<file path="src/rtl/add_serial_sched_pkg.sv">
// add_serial_sched_pkg: shared state encoding and default sizing for the serial-add scheduler.
package add_serial_sched_pkg;
    typedef enum logic [1:0] {
        IDLE = 2'd0,
        ADD  = 2'd1,
        DONE = 2'd2
    } state_t;
    localparam int DEF_WIDTH = 8;
    localparam int DEF_NREQ  = 4;
    localparam int CNT_W     = $clog2(DEF_WIDTH);
    localparam int SEL_W     = $clog2(DEF_NREQ);
endpackage

</file>
<file path="src/rtl/add_serial_sched_core.sv">
// serial_add_core: LSB-first bit-serial adder; operands load on start, one bit per cycle while busy.
module serial_add_core import add_serial_sched_pkg::*; #(
    parameter int WIDTH = DEF_WIDTH,
    parameter int CW    = CNT_W
) (
    input  logic             clk,
    input  logic             rst,
    input  logic             start,
    input  logic [WIDTH-1:0] a,
    input  logic [WIDTH-1:0] b,
    input  logic             busy,
    output logic             last,
    output logic [WIDTH-1:0] sum,
    output logic             cout
);
    logic [WIDTH-1:0] a_q, a_d, b_q, b_d, acc_q, acc_d;
    logic [CW-1:0]    count_q, count_d;
    logic             carry_q, carry_d, s, maj;
    always_comb begin
        s       = a_q[0] ^ b_q[0] ^ carry_q;
        maj     = (a_q[0] & b_q[0]) | (a_q[0] & carry_q) | (b_q[0] & carry_q);
        a_d     = start ? a : busy ? a_q >> 1 : a_q;
        b_d     = start ? b : busy ? b_q >> 1 : b_q;
        acc_d   = start ? '0 : busy ? {s, acc_q[WIDTH-1:1]} : acc_q;
        carry_d = start ? 1'b0 : busy ? maj : carry_q;
        count_d = start ? '0 : busy ? count_q + CW'(1) : count_q;
    end
    always_ff @(posedge clk or posedge rst) begin
        if (rst) begin
            a_q     <= '0;
            b_q     <= '0;
            acc_q   <= '0;
            carry_q <= 1'b0;
            count_q <= '0;
        end else begin
            a_q     <= a_d;
            b_q     <= b_d;
            acc_q   <= acc_d;
            carry_q <= carry_d;
            count_q <= count_d;
        end
    end
    // sum/cout are the values the final ADD cycle is about to commit
    assign last = count_q == CW'(WIDTH - 1);
    assign sum  = {s, acc_q[WIDTH-1:1]};
    assign cout = maj;
endmodule

</file>
<file path="src/rtl/add_serial_sched.sv">
// add_serial_sched: round-robin scheduler sharing one bit-serial adder among NREQ requesters.
module add_serial_sched import add_serial_sched_pkg::*; #(
    parameter int NREQ  = DEF_NREQ,
    parameter int WIDTH = DEF_WIDTH
) (
    input  logic                  clk,
    input  logic                  rst,
    input  logic [NREQ-1:0]       req,
    input  logic [NREQ*WIDTH-1:0] a,
    input  logic [NREQ*WIDTH-1:0] b,
    output logic [NREQ-1:0]       gnt,
    output logic [NREQ-1:0]       done,
    output logic [WIDTH-1:0]      result,
    output logic                  cout,
    output logic                  busy
);
    localparam int SW = $clog2(NREQ);
    localparam int CW = $clog2(WIDTH);
    state_t            state_q, state_d;
    logic [SW-1:0]     ptr_q, ptr_d, sel_q, sel_d, win;
    logic [NREQ-1:0]   gnt_q, gnt_d, done_q, done_d;
    logic [WIDTH-1:0]  result_q, result_d, core_sum;
    logic              cout_q, cout_d, core_cout, core_last, start;
    // scanning from the far end keeps the nearest set bit after ptr
    always_comb begin
        win = '0;
        for (int i = NREQ; i >= 1; i--)
            if (req[(int'(ptr_q) + i) % NREQ]) win = SW'((int'(ptr_q) + i) % NREQ);
    end
    always_comb begin
        state_d  = state_q;
        ptr_d    = ptr_q;
        sel_d    = sel_q;
        done_d   = '0;
        result_d = result_q;
        cout_d   = cout_q;
        start    = 1'b0;
        case (state_q)
            IDLE: if (|req) begin
                start   = 1'b1;
                sel_d   = win;
                state_d = ADD;
            end
            ADD: if (core_last) begin
                state_d      = DONE;
                result_d     = core_sum;
                cout_d       = core_cout;
                done_d[sel_q] = 1'b1;
            end
            DONE: begin
                state_d = IDLE;
                ptr_d   = sel_q;
            end
            default: state_d = IDLE;
        endcase
        gnt_d = start ? NREQ'(1) << win : '0;
    end
    always_ff @(posedge clk or posedge rst) begin
        if (rst) begin
            state_q  <= IDLE;
            ptr_q    <= SW'(NREQ - 1);
            sel_q    <= '0;
            gnt_q    <= '0;
            done_q   <= '0;
            result_q <= '0;
            cout_q   <= 1'b0;
        end else begin
            state_q  <= state_d;
            ptr_q    <= ptr_d;
            sel_q    <= sel_d;
            gnt_q    <= gnt_d;
            done_q   <= done_d;
            result_q <= result_d;
            cout_q   <= cout_d;
        end
    end
    serial_add_core #(.WIDTH(WIDTH), .CW(CW)) u_core (
        .clk   (clk),
        .rst   (rst),
        .start (start),
        .a     (a[int'(win)*WIDTH +: WIDTH]),
        .b     (b[int'(win)*WIDTH +: WIDTH]),
        .busy  (state_q == ADD),
        .last  (core_last),
        .sum   (core_sum),
        .cout  (core_cout)
    );
    assign gnt    = gnt_q;
    assign done   = done_q;
    assign result = result_q;
    assign cout   = cout_q;
    assign busy   = state_q != IDLE;
endmodule

</file>
<file path="config.mk">
export PLATFORM = ihp-sg13g2
export DESIGN_NAME = add_serial_sched
export DESIGN_NICKNAME = d
export VERILOG_FILES = /design/src/rtl/add_serial_sched_pkg.sv /design/src/rtl/add_serial_sched_core.sv /design/src/rtl/add_serial_sched.sv
export SDC_FILE = /design/constraint.sdc
export NUM_CORES = 1
export LEC_CHECK = 0
export BUFFER_PORTS_ARGS = -buffer_cell sg13g2_buf_2
export CAP_MARGIN = 10
export CORE_MARGIN = 22
export CORE_UTILIZATION = 57
export DETAILED_ROUTE_END_ITERATION = 6
export HOLD_SLACK_MARGIN = 0.1
export PLACE_DENSITY_LB_ADDON = 0.2
export SLEW_MARGIN = 5
export SYNTH_ARGS = -nofsm -noshare
export SYNTH_HDL_FRONTEND = slang
export SYNTH_SLANG_ARGS = --single-unit
export TNS_END_PERCENT = 10
</file>
<file path="constraint.sdc">
create_clock -name clk -period 4.3 [get_ports clk]
set_clock_uncertainty 0.15 [all_clocks]
set_input_delay 0.215 -clock clk [delete_from_list [all_inputs] [get_ports clk]]
set_output_delay 0.215 -clock clk [all_outputs]
set_load 0.05 [all_outputs]
</file>
==> results.sh, run 1 <==
export IMPL_insertion_delay_ps=230
export IMPL_cts_buffers=9
export IMPL_grt_pass1_wl_um=16600
export IMPL_finalSetupViolations=0
export IMPL_drt_iter0_drc=151
export IMPL_antenna_found_initial=0
export IMPL_critical_path_required_ps=4260
export IMPL_cts_clk_slew_worst_paths_ps=50
export IMPL_synth_comb_area_leader="compound AO/OA/AOI/OAI gates"
export IMPL_synthMuxAreaShare_pct=8.94
export IMPL_viasPerCell=5.89
export IMPL_dieHeight_um=137
export IMPL_place_congestion=0.578
export IMPL_yosys_area_top_type="dfrbpq_1"
export IMPL_synth_top_cell_area_share_pct=49.5
export IMPL_max_cap_violations=0
export IMPL_yosys_area_share_simple_pct=14.8
export IMPL_core_um2=8450
export IMPL_arrival_ps=2490
export IMPL_grtUsageTotal_pct=7.66
export IMPL_status="finished, final reports clean"
export IMPL_avgRoutedWirePerCell_um=25.5
export IMPL_cts_setup_buffers=0
export IMPL_irDropWorstVdd_v=0.00387
export IMPL_leakage_nw=182
export IMPL_h_tree_depth=3
export IMPL_synth_compound_area_share_pct=17.9
export IMPL_ctsHoldBuffers=22
export IMPL_critPathCaptureType="register"
export IMPL_numClockSinks=50
export IMPL_fmaxAchievable_mhz=395
export IMPL_final_nets=478
export IMPL_synth_area_um2=4950
export IMPL_firstDrtPassIters=4
export IMPL_fp_dieArea_um2=18800
export IMPL_utilization_pct=73.2
export IMPL_grt_overflow_total=0
export IMPL_start_util_pct=58.6
export IMPL_worst_setup_path_start_kind="register"
export IMPL_tap_cells=0
export IMPL_cts_resized=0
export IMPL_layout_drive_gt1_share_pct=27.4
export IMPL_yosysSeqAreaShare_pct=49.5
export IMPL_diodes=0
export IMPL_root_buffer="buf_4"
export IMPL_fin_crit_ps=2530
export IMPL_ios=88
export IMPL_syn_nets=349
export IMPL_first_global_vias=2514
export IMPL_drc_errors=0
export IMPL_grt_start_max_net_pins=9
export IMPL_hp_class="in2reg"
export IMPL_clk_path_buf_depth=2
export IMPL_relSlewSlack_pct=80.4
export IMPL_syn_area_per_cell_um2=17.8
export IMPL_areaGrowthSynthToFinish_pct=24.8
export IMPL_p_per_area_nw_per_um2=293
export IMPL_fin_setup_tns_ps=0
export IMPL_fanout_violations=0
export IMPL_dp_final_hpwl_um=8090
export IMPL_worst_pin_slew_ps=491
export IMPL_die_w_um=137
export IMPL_yosys_register_bits=50
export IMPL_post_route_period_util_pct=58.8
export IMPL_syn_inst=279
export IMPL_ys_types=30
export IMPL_placementRows=24
export IMPL_yosys_warnings=1
export IMPL_final_max_slew_viol_count=0
export IMPL_critPathMaxFanout=8
export IMPL_synth_area_leaders="dfrbpq_1 49%, o21ai_1 6.0%, mux2_2 5.6%"
export IMPL_critical_path_class="reg2reg"
export IMPL_cts_tree="done"
export IMPL_io_buffers=87
export IMPL_num_vias=2428
export IMPL_antenna_left=0
export IMPL_synth_xor_area_share_pct=1.17
export IMPL_wirelength_um=10500
export IMPL_rsz0062_at_grt="no"
export IMPL_finalHoldViolCount=0
## state kept, by name (all words and copies together) (netlist names)
signal / count
u_core.a_q: 8
u_core.count_q: 3
done: 4
sel_q: 2
result: 8
u_core.carry_q: 1
u_core.b_q: 8
gnt: 4
u_core.acc_q: 7
cout: 1
state_q: 2
ptr_q: 2
## logic make-up after synthesis
family                 count (synthesis)
AO/OA/AOI/OAI                         84
XOR/XNOR                               4
buffers and inverters                 35
flip-flops                            50
multiplexers                          23
AND/OR/NAND/NOR                       83
## layer usage
metal   routed length [um]  vias to the layer above  global-route usage, %
Metal3                4250                       65                   11.1
Metal2                5950                     1071                   20.6
Metal1                   -                     1292                      -
Metal5                   0                        -                      0
Metal4                 325                        0                  0.147
## worst paths after layout
check | startpoint | end | slack, ps | cells after the start
worst max-delay path | ptr_q[1] | u_core.b_q[6] | 1770 | 10
worst min-delay path | b[0] | u_core.b_q[0] | 110 | 3
worst max register to register | ptr_q[1] | u_core.b_q[6] | 1770 | 10
worst min register to register | result[1] | result[1] | 140 | 2
max in group asynchronous | rst | done[1] | 2860 | 6
min in group asynchronous | rst | u_core.acc_q[4] | 450 | 3
## cell usage after synthesis (all sizes together)
| cell type | n |
|---|---|
| a221oi | 16 |
| buf | 22 |
| nand2 | 20 |
| xor2 | 3 |
| nor2 | 7 |
| and2 | 9 |
| a21o | 11 |
| xnor2 | 1 |
| nand3b | 1 |
| nand3 | 12 |
| nor3 | 12 |
| and3 | 3 |
| mux2 | 23 |
| nor2b | 3 |
| nor4 | 1 |
| dfrbpq | 50 |
| or2 | 3 |
| nand4 | 1 |
| inv | 13 |
| o21ai | 33 |
| nand2b | 11 |
| a21oi | 24 |
## worst max-delay path, stage by stage, from the launching register on
cell and delay (ps):
dfrbpq_1 180, nand2b_2 120, a21o_1 130, a221oi_1 400, buf_1 270, buf_1 200
buf_1 180, mux2_2 210, nor3_1 80, a221oi_1 70, dlygate4sd3_1 420
## power by group
group | total, mW | internal (mW) | switching, mW
logic | 0.676 | 0.318 | 0.357
registers | 0.960 | 0.888 | 0.0720
clock network | 0.178 | 0.0813 | 0.0965
total | 1.81 | 1.29 | 0.526
## per-stage QoR
stage / hold WS (ps) / cell area, um^2 / worst slack [ps] / power, mW / cells
final: 108 / 6180 / 1770 / 1.81 / 412
after global routing: 101 / 6180 / 1560 / 1.91 / 412
after CTS: 101 / 6180 / 1790 / 1.82 / 412
after detailed placement: 126 / 5660 / 2100 / 1.57 / 375
after global placement: 122 / 5660 / 2160 / 1.55 / 375
after floorplan: 112 / 4950 / 2800 / 1.45 / 279
## placed cells by master, fill, tap and decap left out, types with 14 or more instances in the layout
cell / instances
a221oi_1: 16
inv_1: 19
mux2_2: 14
nand2_1: 19
buf_1: 31
buf_2: 87
dlygate4sd3_1: 22
o21ai_1: 33
dfrbpq_1: 50
a21oi_1: 24
## area by class of cell
class                      count  area, um^2
timing repair buffer         140        1370
clock buffer                   9         131
clock inverter                 6        32.7
multi-input combinational    194        2120
fill                         395        2270
sequential                    50        2450
inverter                      13        70.8
(Power assumes the default switching activity.)
==> inputs of run 2 (changes only) <==
- CORE_UTILIZATION: 57 -> 48
- clock period: 4.3 -> 2.2 ns (I/O delays scaled with it)
==> results.sh, run 2 (synthesized netlist as in run 1, its figures left out) <==
export IMPL_p_per_area_nw_per_um2=558
export IMPL_worst_slack_ps=111
export IMPL_avgRoutedWirePerCell_um=25.2
export IMPL_num_vias=2571
export IMPL_antenna_found_initial=0
export IMPL_status="finished, final reports clean"
export IMPL_place_congestion=0.568
export IMPL_finalSetupViolations=0
export IMPL_numClockSinks=50
export IMPL_place_ws_ps=414
export IMPL_ios=88
export IMPL_layout_commonest_cell="buf_2"
export IMPL_max_cap_violations=0
export IMPL_grt_pass1_wl_um=17200
export IMPL_cp_slowest_cell="dlygate4sd3_1"
export IMPL_fanout_violations=0
export IMPL_fin_crit_ps=2090
export IMPL_crit_chain="nand2b_2, a21o_1, a221oi_1, buf_2, buf_1, buf_2, buf_2, a21oi_1, a221oi_1, dlygate4sd3_1"
export IMPL_fmaxAchievable_mhz=479
export IMPL_io_buffers=87
export IMPL_cts_tree="done"
export IMPL_arrival_ps=2050
export IMPL_slowest_delay_ps=410
export IMPL_diodes=0
export IMPL_viasPerCell=5.90
export IMPL_core_um2=9950
export IMPL_start_util_pct=49.8
export IMPL_critical_path_required_ps=2170
export IMPL_wirelength_um=11000
export IMPL_critPathMaxFanout=8
export IMPL_grtUsageTotal_pct=7.17
export IMPL_h_tree_depth=3
export IMPL_path_depth=10
export IMPL_die_w_um=146
export IMPL_final_max_slew_viol_count=0
export IMPL_irDropWorstVdd_v=0.00405
export IMPL_grt_start_max_net_pins=9
export IMPL_worst_setup_path_start_kind="register"
export IMPL_root_buffer="buf_4"
export IMPL_finalHoldViolCount=0
export IMPL_tap_cells=0
export IMPL_fp_dieArea_um2=21200
export IMPL_insertion_delay_ps=230
export IMPL_clk_path_buf_depth=2
export IMPL_finalNonFillerCells=436
export IMPL_grt_overflow_total=0
export IMPL_placementRows=26
export IMPL_dieHeight_um=146
export IMPL_leakage_nw=260
export IMPL_r2r_cells=10
export IMPL_layout_common_cells="93 x buf_2, 50 x dfrbpq_1, 38 x dlygate4sd3_1, 33 x o21ai_1, 33 x buf_1"
export IMPL_relSlewSlack_pct=79.5
export IMPL_placedCellCount=381
export IMPL_worst_path_buf_inv=5
export IMPL_first_global_vias=2668
export IMPL_crit_top_cell="buf_2"
export IMPL_path_delay_family="buffers and inverters"
export IMPL_drc_errors=0
export IMPL_dp_final_hpwl_um=8240
export IMPL_hp_class="reg2reg"
export IMPL_antenna_left=0
export IMPL_cts_clk_slew_worst_paths_ps=50
export IMPL_worst_pin_slew_ps=514
export IMPL_firstDrtPassIters=4
export IMPL_critPathCaptureType="register"
export IMPL_post_route_period_util_pct=95.0
export IMPL_layout_drive_gt1_share_pct=27.3
export IMPL_cts_buffers=9
export IMPL_hold_path_depth=2
export IMPL_critical_path_class="reg2reg"
export IMPL_final_nets=502
export IMPL_areaGrowthSynthToFinish_pct=31.4
export IMPL_drt_iter0_drc=170
run 2: changes by cell type in the layout (fill, tap and decap cells not counted):
cell           delta
dlygate4sd3_1    +16
buf_2             +6
buf_1             +2
run 2: worst reg2reg max path, stage delays in order, from the launching register on:
cell	delay, ps
dfrbpq_1	180
nand2b_2	120
a21o_1	130
a221oi_1	150
buf_2	130
buf_1	150
buf_2	160
buf_2	130
a21oi_1	90
a221oi_1	180
dlygate4sd3_1	410
run 2: final timing paths:
| check | startpoint | to | slack (ps) |
|---|---|---|---|
| worst max-delay path | ptr_q[1] | u_core.b_q[6] | 110 |
| worst min-delay path | result[1] | result[1] | 140 |
| worst max register to register | ptr_q[1] | u_core.b_q[6] | 110 |
| worst min register to register | result[1] | result[1] | 140 |
| max in group asynchronous | rst | done[0] | 850 |
| min in group asynchronous | rst | gnt[3] | 410 |
run 2: per-stage QoR:
stage,TNS (ps),util (%),hold WS (ps),total power [mW],instance area (um^2)
floorplan,0,-,79.0,2.84,4950
global placement,0,57.3,123,3.05,5710
detailed placement,0,57.3,127,3.08,5710
CTS,0,65.2,117,3.64,6490
global route,-3.16,65.4,141,3.84,6510
finish,0,65.4,135,3.63,6510
run 2: area by class of cell:
type / instances / area [um^2]
Fill cell: 503 / 3440
Sequential cell: 50 / 2450
Multi-Input combinational cell: 194 / 2120
Timing Repair Buffer: 164 / 1700
Clock buffer: 9 / 131
Inverter: 13 / 70.8
Clock inverter: 6 / 32.7
run 2: power breakdown:
part	internal, mW	switching (mW)	total [mW]
logic	0.695	0.714	1.41
registers	1.74	0.137	1.87
clock network	0.159	0.191	0.350
total	2.59	1.04	3.63
run 2: timing repair:
action                                  in CTS  in global routing
gates resized for setup                      0                  2
setup buffers                                0                  2
endpoints found under the setup margin       0                  8
hold buffers                                38                  0
endpoints found under the hold margin       20                  0
run 2: layer usage:
metal	global-route usage (%)	wire length, um	vias up
Metal1	-	-	1336
Metal2	19.0	6030	1172
Metal3	10.7	4560	60
Metal4	0	384	3
Metal5	0	34	-
